**config.mk**
```make
export PLATFORM = asap7
export DESIGN_NAME = controlador_display_oled
export DESIGN_NICKNAME = d
export VERILOG_FILES = /design/src/rtl/display_pkg.sv /design/src/rtl/spi_byte_tx.sv /design/src/rtl/controlador_display_oled.sv
export SDC_FILE = /design/constraint.sdc
export NUM_CORES = 1
export LEC_CHECK = 0
export ABC_CLOCK_PERIOD_IN_PS = 370
export BUFFER_PORTS_ARGS = -buffer_cell BUFx2_ASAP7_75t_R
export CAP_MARGIN = 5
export CORE_MARGIN = 3
export CORE_UTILIZATION = 62
export CORNER = TC
export CTS_CLUSTER_SIZE = 10
export DETAILED_ROUTE_END_ITERATION = 7
export PLACE_DENSITY = 0.81
export SYNTH_ARGS = -nofsm -noshare
export SYNTH_HDL_FRONTEND = slang
export SYNTH_SLANG_ARGS = --single-unit
```
**constraint.sdc**
```tcl
# times in ps, capacitances in fF
create_clock -name clk -period 370 [get_ports clk]
set_input_delay 92.5 -clock clk [delete_from_list [all_inputs] [get_ports clk]]
set_output_delay 92.5 -clock clk [all_outputs]
set_load 0.5 [all_outputs]
```
**src/rtl/display_pkg.sv**
```systemverilog
// Shared definitions for the OLED controller: FSM state encoding, sizes and
// the SSD1306 power-up command list.
// Build option: CONTROLADOR_DISPLAY_FLIP_EN selects segment remap / COM scan
// direction bytes that rotate the image by 180 degrees.
package display_pkg;

    typedef enum logic [2:0] {
        S_RST_LOW   = 3'd0,
        S_RST_WAIT  = 3'd1,
        S_LOAD      = 3'd2,
        S_SHIFT     = 3'd3,
        S_DATA_DONE = 3'd4,
        S_CMD_DONE  = 3'd5
    } state_t;

    localparam int INIT_LEN    = 31;
    localparam int FRAME_BYTES = 1024;

    // Power-up command list; vertical addressing over the full 128x64 window.
    function automatic logic [7:0] init_rom(input logic [4:0] idx);
        logic [7:0] b;
        case (idx)
            5'd0:  b = 8'hAE;
            5'd1:  b = 8'hD5;
            5'd2:  b = 8'h80;
            5'd3:  b = 8'hA8;
            5'd4:  b = 8'h3F;
            5'd5:  b = 8'hD3;
            5'd6:  b = 8'h00;
            5'd7:  b = 8'h40;
            5'd8:  b = 8'h8D;
            5'd9:  b = 8'h14;
            5'd10: b = 8'h20;
            5'd11: b = 8'h01;
            5'd12: b = 8'h21;
            5'd13: b = 8'h00;
            5'd14: b = 8'h7F;
            5'd15: b = 8'h22;
            5'd16: b = 8'h00;
            5'd17: b = 8'h07;
`ifdef CONTROLADOR_DISPLAY_FLIP_EN
            5'd18: b = 8'hA1;
            5'd19: b = 8'hC8;
`else
            5'd18: b = 8'hA0;
            5'd19: b = 8'hC0;
`endif
            5'd20: b = 8'hDA;
            5'd21: b = 8'h12;
            5'd22: b = 8'h81;
            5'd23: b = 8'hCF;
            5'd24: b = 8'hD9;
            5'd25: b = 8'hF1;
            5'd26: b = 8'hDB;
            5'd27: b = 8'h40;
            5'd28: b = 8'hA4;
            5'd29: b = 8'hA6;
            5'd30: b = 8'hAF;
            default: b = 8'h00;
        endcase
        return b;
    endfunction

endpackage

```
**src/rtl/spi_byte_tx.sv**
```systemverilog
// Write-only SPI mode-0 byte shifter with its own sclk divider.
// A start pulse loads the byte; done is high for the final cycle of the
// last sclk high half so the caller can leave SHIFT on the same edge that
// drops sclk.
module spi_byte_tx
    import display_pkg::*;
#(
    parameter logic [10:0] CLK_DIV = 11'd50
) (
    input  logic       clk,
    input  logic       rst,
    input  logic       start,
    input  logic [7:0] byte_in,
    output logic       sclk,
    output logic       sdin,
    output logic       done
);

    // A divider of 0 is treated as 1 so the half period never collapses.
    localparam logic [10:0] HALF_TC = (CLK_DIV == 11'd0) ? 11'd0 : CLK_DIV - 11'd1;

    logic [10:0] div_cnt;
    logic [2:0]  bit_cnt;
    logic [7:0]  shreg;
    logic        busy;

    assign done = busy && sclk && (div_cnt == 11'd0) && (bit_cnt == 3'd0);

    // Half-period down-counter drives sclk; sdin changes only on the falling side.
    always_ff @(posedge clk) begin
        if (rst) begin
            sclk    <= 1'b0;
            sdin    <= 1'b0;
            busy    <= 1'b0;
            div_cnt <= 11'd0;
            bit_cnt <= 3'd0;
            shreg   <= 8'h00;
        end else if (start) begin
            busy    <= 1'b1;
            sclk    <= 1'b0;
            sdin    <= byte_in[7];
            shreg   <= {byte_in[6:0], 1'b0};
            div_cnt <= HALF_TC;
            bit_cnt <= 3'd7;
        end else if (busy) begin
            if (div_cnt != 11'd0) begin
                div_cnt <= div_cnt - 11'd1;
            end else if (!sclk) begin
                sclk    <= 1'b1;
                div_cnt <= HALF_TC;
            end else begin
                sclk    <= 1'b0;
                div_cnt <= HALF_TC;
                if (bit_cnt == 3'd0) begin
                    busy <= 1'b0;
                end else begin
                    bit_cnt <= bit_cnt - 3'd1;
                    sdin    <= shreg[7];
                    shreg   <= {shreg[6:0], 1'b0};
                end
            end
        end
    end

endmodule

```
**src/rtl/controlador_display_oled.sv**
```systemverilog
// SSD1306 128x64 OLED streamer: panel reset pulse, init command list, then
// endless refresh of 1024 pixel bytes (vertical addressing) from data_to_send.
// Build option: CONTROLADOR_DISPLAY_FLIP_EN (rotated init bytes, see display_pkg).
//
// state       | meaning
// ------------+-----------------------------------------------------------
// S_RST_LOW   | io_reset held low for RST_LOW cycles
// S_RST_WAIT  | io_reset high, wait RST_LOW cycles before first command
// S_LOAD      | latch next byte (ROM or data_to_send), drop io_cs
// S_SHIFT     | spi_byte_tx clocks 8 bits out, MSB first
// S_DATA_DONE | one cycle, advance pixel byte index
// S_CMD_DONE  | one cycle, advance command index, enter data phase after last
// 6, 7        | unreachable, recover to S_RST_LOW
module controlador_display_oled
    import display_pkg::*;
#(
    parameter logic [10:0] CLK_DIV = 11'd50,
    parameter logic [15:0] RST_LOW = 16'd100
) (
    input  logic       clk,
    input  logic       rst,
    input  logic [7:0] data_to_send,
    output logic       io_sclk,
    output logic       io_sdin,
    output logic       io_cs,
    output logic       io_dc,
    output logic       io_reset
);

    localparam logic [15:0] RST_TC   = (RST_LOW == 16'd0) ? 16'd0 : RST_LOW - 16'd1;
    localparam int          BYTE_W   = $clog2(FRAME_BYTES);
    localparam logic [4:0]  LAST_CMD = 5'(INIT_LEN - 1);

    state_t              state;
    state_t              next_state;
    logic [7:0]          dataToSend;
    logic [15:0]         rst_tmr;
    logic [4:0]          cmd_idx;
    logic [BYTE_W-1:0]   byte_idx;
    logic                data_phase;
    logic [7:0]          load_byte;
    logic                tx_start;
    logic                tx_done;

    assign load_byte = data_phase ? data_to_send : init_rom(cmd_idx);
    assign tx_start  = (state == S_LOAD);

    spi_byte_tx #(
        .CLK_DIV (CLK_DIV)
    ) u_tx (
        .clk     (clk),
        .rst     (rst),
        .start   (tx_start),
        .byte_in (load_byte),
        .sclk    (io_sclk),
        .sdin    (io_sdin),
        .done    (tx_done)
    );

    // State register.
    always_ff @(posedge clk) begin
        if (rst) begin
            state <= S_RST_LOW;
        end else begin
            state <= next_state;
        end
    end

    // Next-state decode.
    always_comb begin
        next_state = state;
        case (state)
            S_RST_LOW:   if (rst_tmr == 16'd0) next_state = S_RST_WAIT;
            S_RST_WAIT:  if (rst_tmr == 16'd0) next_state = S_LOAD;
            S_LOAD:      next_state = S_SHIFT;
            S_SHIFT:     if (tx_done) next_state = data_phase ? S_DATA_DONE : S_CMD_DONE;
            S_DATA_DONE: next_state = S_LOAD;
            S_CMD_DONE:  next_state = S_LOAD;
            default:     next_state = S_RST_LOW;
        endcase
    end

    // Panel pins, reset timer and byte/command counters.
    always_ff @(posedge clk) begin
        if (rst) begin
            io_reset   <= 1'b0;
            io_cs      <= 1'b1;
            io_dc      <= 1'b0;
            dataToSend <= 8'h00;
            rst_tmr    <= RST_TC;
            cmd_idx    <= 5'd0;
            byte_idx   <= '0;
            data_phase <= 1'b0;
        end else begin
            case (state)
                S_RST_LOW: begin
                    if (rst_tmr == 16'd0) begin
                        io_reset <= 1'b1;
                        rst_tmr  <= RST_TC;
                    end else begin
                        rst_tmr <= rst_tmr - 16'd1;
                    end
                end
                S_RST_WAIT: begin
                    if (rst_tmr != 16'd0) rst_tmr <= rst_tmr - 16'd1;
                end
                S_LOAD: begin
                    dataToSend <= load_byte;
                    io_dc      <= data_phase;
                    io_cs      <= 1'b0;
                end
                S_SHIFT: begin
                    if (tx_done) io_cs <= 1'b1;
                end
                S_DATA_DONE: begin
                    byte_idx <= byte_idx + 1'b1;
                end
                S_CMD_DONE: begin
                    cmd_idx <= cmd_idx + 5'd1;
                    if (cmd_idx == LAST_CMD) begin
                        data_phase <= 1'b1;
                        byte_idx   <= '0;
                    end
                end
                default: begin
                    io_reset   <= 1'b0;
                    io_cs      <= 1'b1;
                    io_dc      <= 1'b0;
                    rst_tmr    <= RST_TC;
                    cmd_idx    <= 5'd0;
                    data_phase <= 1'b0;
                end
            endcase
        end
    end

endmodule

```
==> results of run 1 <==
-- kinds of logic (layout without fill, tap and decap cells) --
kind of cell	count (synthesis)	count (layout)	share of synthesized area
flops	60	60	0.343
simple gates	156	156	0.289
compound gates	126	126	0.276
fa+ha+maj	1	1	0.00257
xor+xnor	6	6	0.0189
buf+inv	60	78	0.0712
-- final cells by class --
type | count | area share
clock buffers | 14 | 0.0212
clock inverters | 1 | 0.00134
inverters | 35 | 0.0288
multi-input cells | 289 | 0.550
flip-flops and latches | 60 | 0.322
well taps | 64 | 0.0344
repair buffers | 28 | 0.0414
-- final timing paths --
path	to	slack (ps)	cells after the start
hold reg to reg	u_tx.shreg[5]	60	1
hold / removal	u_tx.shreg[5]	60	1
setup reg to reg	flip-flop	24	7
setup / recovery	flip-flop	24	7
-- metal layers --
metal,wire (um),track usage,vias to the layer above
M7,0,0,-
M6,0,0,0
M5,38,0.0182,0
M4,68,0.0140,30
M3,428,0.0889,181
M2,353,0.107,1937
M1,-,-,1477
-- through the flow --
stage / cell area, um2 / hold WS [ps] / utilization
floorplan: 51.0 / 58.7 / -
global placement: 53.0 / 60.5 / 0.681
detailed placement: 53.0 / 60.8 / 0.681
CTS: 54.3 / 61.1 / 0.696
global route: 54.3 / 61.2 / 0.696
finish: 54.3 / 60.3 / 0.696
-- power by group through the flow --
stage	sequential, mW	combinational, mW	clock (mW)
CTS	0.194	0.0130	0.113
global placement	0.202	0.0128	0
detailed placement	0.202	0.0129	0
floorplan	0.202	0.00978	0
global route	0.194	0.0136	0.120
finish	0.194	0.0129	0.112
-- synthesized netlist by cell type, drive strengths merged (2+ instances only) --
master	n
BUF	25
AOI211	5
AND5	8
AO22	2
AND2	30
INV	35
NAND3	2
AO32	5
OA21	30
AO21	32
OR5	2
OR4	7
AOI21	15
AND3	27
OA22	2
XOR2	2
OR2	8
AND4	7
OA211	19
OAI21	7
NAND2	35
OR3	12
OA33	2
DFFHQN	60
XNOR2	4
NOR2	18
OAI22	4
-- worst max-delay path: cells and delay by family, from the launching register on --
kind	cells	cell delay [ps]
AND/OR/NAND/NOR	2	94
AO/OA/AOI/OAI	4	149
buffers and inverters	1	18
flip-flops	1	68
==> results.cfg, run 1 <==
[outcome]
outcome = completed

[place]
dpl_worst_slack_ps = 30.7
gp_routability_congestion = 0.511
placed_cells_incl_taps = 476
place.detailed.hpwl_um = 645
place.port_buffers = 14

[floorplanning]
start_util = 0.654
die_width_um = 15.1
die-area_um2 = 227
fp.dieH_um = 15.1
fp-row-count = 32
area_of_the_core_region_um2 = 77.9
top_level_ports = 15

[yosys]
syn_area_um2 = 51.0
post-synth-top-area-fraction = 0.343
post_synth.cell_area_avg_um2 = 0.125
synth-main-ff-cell = DFFHQNx1_ASAP7_75t_R
synth-warning-count = 1
synthesis.instances = 409
async_reset_ff_frac = 0
distinct_cells_synth = 42
seq_total_area_yosys = 0.343
yosys_register_bits = 60
mappedNetlistNets = 419
synth_top_area_cell = DFFHQNx1_ASAP7_75t_R
synthTopCellsByArea = DFFHQNx1_ASAP7_75t_R, NAND2x1_ASAP7_75t_R, OA21x2_ASAP7_75t_R, AO21x1_ASAP7_75t_R, AND2x2_ASAP7_75t_R

[routing]
vias = 3625
via_density_per_instance = 7.38
initialDrtViolationCount = 38
dr_drc_count = 0
route.detailed.wl_per_inst_um = 1.81
drt-pass1-iter-count = 4
finalWirelength_um = 889
drtAntennaViolNets = 0

[power_and_ir_drop]
clockPowerShare = 0.351
ir_drop_v = 0.00156
combPwrFrac = 0.041
p_seq_frac = 0.608
p_int_mw = 0.243
switchingPower_mw = 0.0753
post-layout-total-power_mw = 0.318
p_sw_frac = 0.236
power_leakage_nw = 57.4
power_density_mw_per_mm2 = 5870

[cts]
cell_at_the_root_of_the_clock_tree = BUFx2_ASAP7_75t_R
cts_setup_buffers = 0
numCtsBuffers = 9
htree_num_levels = 3
tritoncts = done
cts_hold_repair.buffers = 0
clk_pin_slew_worst_paths_ps = 30
max-clock-path-buffers = 2
cts_resized = 0
clock_latency_at_the_later_pin_of_the_worst_skew_pair_ps = 63
clock-sinks = 60

[grt]
track_usage = 0.0470
global_route.overflow_total = 0
grt_max_degree = 28
grt_pass1_wl_um = 1460
grt_pass1_vias = 3302

[timing]
final_hold_viol_count = 0
post-route-worst-setup-slack_ps = 23.7
unrepaired_setup_endpoints_after_global_routing = false
layout_min_cycle_time_ps = 346
report.final.slew_viol_count = 0
fin_crit_sh = 0.936
timing.fmax_mhz = 2890
setup-tns-final_ps = 0
final.setup_skew_ps = 7.14
report.final.setup_viol = 0
worst_slew_margin_rel = 0.551
worst-slew-pin-transition_ps = 144

[final_layout]
commonest_non_fill_non_tap_cells_in_the_layout = DFFHQNx1_ASAP7_75t_R, NAND2x1_ASAP7_75t_R, INVx1_ASAP7_75t_R
fraction_of_final_layout_cells_with_drive_strength_greater_than_1 = 0.361
multi_input_comb_area_um2 = 29.9
final_common_cell = DFFHQNx1_ASAP7_75t_R
layout.cells.non_filler = 491
flow.area_growth_from_synthesis_pct = 6.41
finalNetCount = 433
fill_cells = 393
antenna_cells_inserted = 0
seq_area_um2 = 17.5

[worst_setup_path]
origin_of_the_worst_setup_path = cmd_idx[0]
crit-reg2reg-launch = cmd_idx[0]
timing.critical_path.slowest_stage_cell = DFFHQNx1_ASAP7_75t_R
crit_path_max_fanout = 18
timing.critical_path.from_type = flip-flop
endpoint_kind = flip-flop
cp_data_required_time_ps = 416
worstPathCellList = OR4x1, OA211x2, AO211x2, NAND2x1, INVx2, OA33x2, OAI22x1
worst-setup-path-type = reg -> reg
cp_peak_stage_delay_ps = 68
critical_path_arrival_ps = 392

[worst_hold_path]
min_from = u_tx.shreg[5]
holdCritPathClass = reg -> reg

[job]
max_cap_viol_count = 0
(Power assumes the default switching activity.)
==> run 2: changes to the inputs <==
--- a/config.mk
+++ b/config.mk
@@ -13,7 +13,7 @@
 export CORNER = TC
 export CTS_CLUSTER_SIZE = 10
 export DETAILED_ROUTE_END_ITERATION = 7
-export PLACE_DENSITY = 0.81
+export PLACE_DENSITY = 0.8
 export SYNTH_ARGS = -nofsm -noshare
 export SYNTH_HDL_FRONTEND = slang
 export SYNTH_SLANG_ARGS = --single-unit
==> results.cfg, run 2 (synthesis gave the netlist of run 1 again) <==
[final_layout]
fin_area_um2 = 54.5
finalNetCount = 433
commonest_non_fill_non_tap_cells_in_the_layout = DFFHQNx1_ASAP7_75t_R, NAND2x1_ASAP7_75t_R, INVx1_ASAP7_75t_R
multi_input_comb_area_um2 = 29.9
antenna_cells_inserted = 0
final_common_cell = DFFHQNx1_ASAP7_75t_R
fraction_of_final_layout_cells_with_drive_strength_greater_than_1 = 0.361
flow.area_growth_from_synthesis_pct = 6.98
seq_area_um2 = 17.5
layout.cells.non_filler = 491
fill_cells = 417

[timing]
final_hold_viol_count = 0
worst-slew-pin-transition_ps = 146
layout_min_cycle_time_ps = 352
final.setup_skew_ps = 5.97
worst_slew_margin_rel = 0.544
report.final.slew_viol_count = 0
report.final.setup_viol = 0
timing.fmax_mhz = 2840
setup-tns-final_ps = 0
fin_crit_sh = 0.951
unrepaired_setup_endpoints_after_global_routing = false

[grt]
track_usage = 0.0479
grt_pass1_wl_um = 1490
grt_max_degree = 28
grt_pass1_vias = 3269
global_route.overflow_total = 0

[place]
placed_cells_incl_taps = 476
post_dp_cell_area_um2 = 53.0
gp_routability_congestion = 0.529
place.port_buffers = 14
place.detailed.hpwl_um = 641

[routing]
routedLengthm2_um = 353
initialDrtViolationCount = 85
vias = 3538
drtAntennaViolNets = 0
dr_drc_count = 0
drt-pass1-iter-count = 3
m3WireLength_um = 422
via_density_per_instance = 7.21
finalWirelength_um = 874
route.detailed.wl_per_inst_um = 1.78
m4RoutedLength_um = 63

[floorplanning]
area_of_the_core_region_um2 = 77.9
start_util = 0.654
fp.dieH_um = 15.1
die_width_um = 15.1
top_level_ports = 15
fp-row-count = 32
die-area_um2 = 227

[cts]
clock_latency_at_the_later_pin_of_the_worst_skew_pair_ps = 62
clock-sinks = 60
numCtsBuffers = 9
max-clock-path-buffers = 2
cell_at_the_root_of_the_clock_tree = BUFx2_ASAP7_75t_R
cts_setup_buffers = 0
clk_pin_slew_worst_paths_ps = 31
htree_num_levels = 3
cts_hold_repair.buffers = 0
tritoncts = done
cts_resized = 0

[worst_setup_path]
timing.critical_path.from_type = flip-flop
crit-reg2reg-launch = state[1]
worst-setup-path-type = reg -> reg
cp_data_required_time_ps = 428
critical_path_arrival_ps = 410
crit_path_max_fanout = 13
origin_of_the_worst_setup_path = state[1]
endpoint_kind = flip-flop

[power_and_ir_drop]
post-layout-total-power_mw = 0.340
power_density_mw_per_mm2 = 6220
power_leakage_nw = 57.9
ir_drop_v = 0.00221

[job]
max_cap_viol_count = 0

[worst_hold_path]
min_from = u_tx.shreg[3]
holdCritPathClass = reg -> reg

[outcome]
outcome = completed
run 2: final cells by class:
type                       instances  share of cell area
clock inverter                     2             0.00321
multi-input combinational        289               0.547
clock buffer                      13              0.0246
tap                               64              0.0342
sequential                        60               0.321
inverter                          35              0.0286
timing repair buffer              28              0.0412
run 2: worst paths after layout:
kind | slack [ps] | depth (start not counted) | endpoint
setup / recovery | 18 | 8 | flip-flop
hold / removal | 60 | 1 | u_tx.shreg[3]
setup reg to reg | 18 | 8 | flip-flop
hold reg to reg | 60 | 1 | u_tx.shreg[3]
run 2: per-stage QoR:
stage               hold WS, ps  setup slack, ps  utilization
CTS                        60.6             22.4        0.700
floorplan                  58.7             33.4            -
global placement           60.8             33.9        0.681
detailed placement         60.1             27.2        0.681
global route               62.3             4.86        0.700
finish                     60.3             18.1        0.700
run 2: power breakdown:
group          total [mW]  internal (mW)  switching (mW)
registers           0.194          0.192         0.00171
logic              0.0123        0.00547         0.00683
clock network       0.133         0.0634          0.0700
run 2: worst max-delay path, stage by stage, from the launching register on:
cell and delay (ps):
DFFHQNx1_ASAP7_75t_R 88, INVx1_ASAP7_75t_R 39, OR5x1_ASAP7_75t_R 48, AND2x2_ASAP7_75t_R 41, INVx2_ASAP7_75t_R 31, OAI21x1_ASAP7_75t_R 14, AO32x1_ASAP7_75t_R 33, AND2x2_ASAP7_75t_R 20
OR3x1_ASAP7_75t_R 30
run 2: per-layer routing:
metal  share of wire  GRT usage  up-vias
M1                 -          -     1477
M2              0.40      0.110     1870
M3              0.48     0.0905      167
M4             0.072     0.0145       24
M5             0.040     0.0180        0
M6                 0          0        0
M7                 0          0        -
==> run 3: changes to the inputs <==
--- a/config.mk
+++ b/config.mk
@@ -6,9 +6,9 @@
 export NUM_CORES = 1
 export LEC_CHECK = 0
 export ABC_CLOCK_PERIOD_IN_PS = 370
-export BUFFER_PORTS_ARGS = -buffer_cell BUFx2_ASAP7_75t_R
+export BUFFER_PORTS_ARGS = -buffer_cell BUFx3_ASAP7_75t_R
 export CAP_MARGIN = 5
-export CORE_MARGIN = 3
+export CORE_MARGIN = 2
 export CORE_UTILIZATION = 62
 export CORNER = TC
 export CTS_CLUSTER_SIZE = 10
==> results.cfg, run 3 (synthesis gave the netlist of run 1 again) <==
[outcome]
outcome = completed

[power_and_ir_drop]
switchingPower_mw = 0.0798
power_leakage_nw = 58.3
power_density_mw_per_mm2 = 5880
clockPowerShare = 0.356
p_int_mw = 0.241
combPwrFrac = 0.041
p_seq_frac = 0.603
p_sw_frac = 0.249
ir_drop_v = 0.00172

[final_layout]
fill_cells = 426
layout.cells.non_filler = 493
antenna_cells_inserted = 0
fraction_of_final_layout_cells_with_drive_strength_greater_than_1 = 0.364
utilization = 0.705
finalNetCount = 434
final_common_cell = DFFHQNx1_ASAP7_75t_R
flow.area_growth_from_synthesis_pct = 7.09
commonest_non_fill_non_tap_cells_in_the_layout = DFFHQNx1_ASAP7_75t_R, NAND2x1_ASAP7_75t_R, INVx1_ASAP7_75t_R
seq_area_um2 = 17.5
multi_input_comb_area_um2 = 29.9

[floorplanning]
die-area_um2 = 171
top_level_ports = 15
start_util = 0.658
fp.dieH_um = 13.1
fp-row-count = 32
die_width_um = 13.1
area_of_the_core_region_um2 = 77.4

[worst_setup_path]
worst_path_most_repeated_cell = AND2x2_ASAP7_75t_R
critical_path_arrival_ps = 411
cp_data_required_time_ps = 427
critical-path-top-delay-family = simple AND/OR/NAND/NOR gates
crit_path_max_fanout = 13
worstPathCellList = INVx1, OR5x1, AND2x2, INVx2, OAI21x1, AO32x1, AND2x2, OR3x1
cp_peak_stage_delay_ps = 94
origin_of_the_worst_setup_path = state[1]
crit_buf_inv = 2
timing.critical_path.slowest_stage_cell = DFFHQNx1_ASAP7_75t_R
endpoint_kind = flip-flop
timing.critical_path.from_type = flip-flop
worst-setup-path-type = reg -> reg
crit-reg2reg-launch = state[1]

[routing]
dr_drc_count = 0
via_density_per_instance = 7.26
vias = 3580
route.detailed.wl_per_inst_um = 1.74
drt-pass1-iter-count = 4
initialDrtViolationCount = 111
drtAntennaViolNets = 0
finalWirelength_um = 857

[place]
dpl_worst_slack_ps = 23.6
placed_cells_incl_taps = 477
place.port_buffers = 14
place.detailed.hpwl_um = 611
gp_routability_congestion = 0.518

[timing]
worst_slew_margin_rel = 0.542
post-route-worst-setup-slack_ps = 15.4
fin_crit_sh = 0.958
timing.fmax_mhz = 2820
final.hold.worst_slack_ps = 43.1
final.setup_skew_ps = 7.01
setup-tns-final_ps = 0
unrepaired_setup_endpoints_after_global_routing = false
report.final.setup_viol = 0
worst-slew-pin-transition_ps = 146
final_hold_viol_count = 0
layout_min_cycle_time_ps = 355
report.final.slew_viol_count = 0

[cts]
max-clock-path-buffers = 2
tritoncts = done
cell_at_the_root_of_the_clock_tree = BUFx2_ASAP7_75t_R
clock_latency_at_the_later_pin_of_the_worst_skew_pair_ps = 64
cts_hold_repair.buffers = 0
clock-sinks = 60
clk_pin_slew_worst_paths_ps = 33
htree_num_levels = 3
cts_resized = 0
numCtsBuffers = 9
cts_setup_buffers = 0

[worst_hold_path]
min_from = rst
holdCritPathClass = in -> reg

[grt]
track_usage = 0.0634
grt_pass1_vias = 3331
grt_max_degree = 28
global_route.overflow_total = 0
grt_pass1_wl_um = 1440

[job]
max_cap_viol_count = 0
run 3: changes by cell type in the layout (fill, tap and decap cells not counted), sizes merged:
cell,previous run,this run
INV,37,38
BUF,41,42
run 3: power by group through the flow:
| stage | Sequential, mW | Clock [mW] | Combinational, mW |
|---|---|---|---|
| final | 0.194 | 0.114 | 0.0131 |
| after global routing | 0.194 | 0.122 | 0.0138 |
| after CTS | 0.194 | 0.116 | 0.0132 |
| after detailed placement | 0.202 | 0 | 0.0131 |
| after global placement | 0.202 | 0 | 0.0131 |
| after floorplan | 0.202 | 0 | 0.00978 |
run 3: path summary, 6_finish.rpt:
| kind | endpoint | slack, ps | depth (start not counted) |
|---|---|---|---|
| setup / recovery | flip-flop | 15 | 8 |
| hold / removal | rst_tmr[14] | 43 | 2 |
| setup reg to reg | flip-flop | 15 | 8 |
| hold reg to reg | u_tx.shreg[3] | 60 | 1 |
run 3: area by class of cell:
type / count / area share
clock buffers: 13 / 0.0190
flip-flops and latches: 60 / 0.320
inverters: 35 / 0.0286
multi-input cells: 289 / 0.547
well taps: 64 / 0.0342
clock inverters: 3 / 0.00454
repair buffers: 29 / 0.0465
run 3: routing by layer:
| metal | up-vias | wire (um) | track usage | share of wire |
|---|---|---|---|---|
| M1 | 1480 | - | - | - |
| M2 | 1929 | 337 | 0.139 | 0.39 |
| M3 | 150 | 426 | 0.128 | 0.50 |
| M4 | 21 | 67 | 0.0204 | 0.078 |
| M5 | 0 | 24 | 0.0194 | 0.028 |
| M6 | 0 | 0 | 0 | 0 |
| M7 | - | 0 | 0 | 0 |
run 3: metrics by stage:
step / total power, mW / instance area (um2)
after floorplan: 0.212 / 51.0
after global placement: 0.215 / 53.3
after detailed placement: 0.215 / 53.3
after CTS: 0.322 / 54.6
after global routing: 0.329 / 54.6
final: 0.321 / 54.6
run 3: worst reg2reg max path, stage delays in order (launching register included):
cell	delay, ps
DFFHQNx1_ASAP7_75t_R	94
INVx1_ASAP7_75t_R	40
OR5x1_ASAP7_75t_R	48
AND2x2_ASAP7_75t_R	40
INVx2_ASAP7_75t_R	32
OAI21x1_ASAP7_75t_R	14
AO32x1_ASAP7_75t_R	33
AND2x2_ASAP7_75t_R	19
OR3x1_ASAP7_75t_R	28
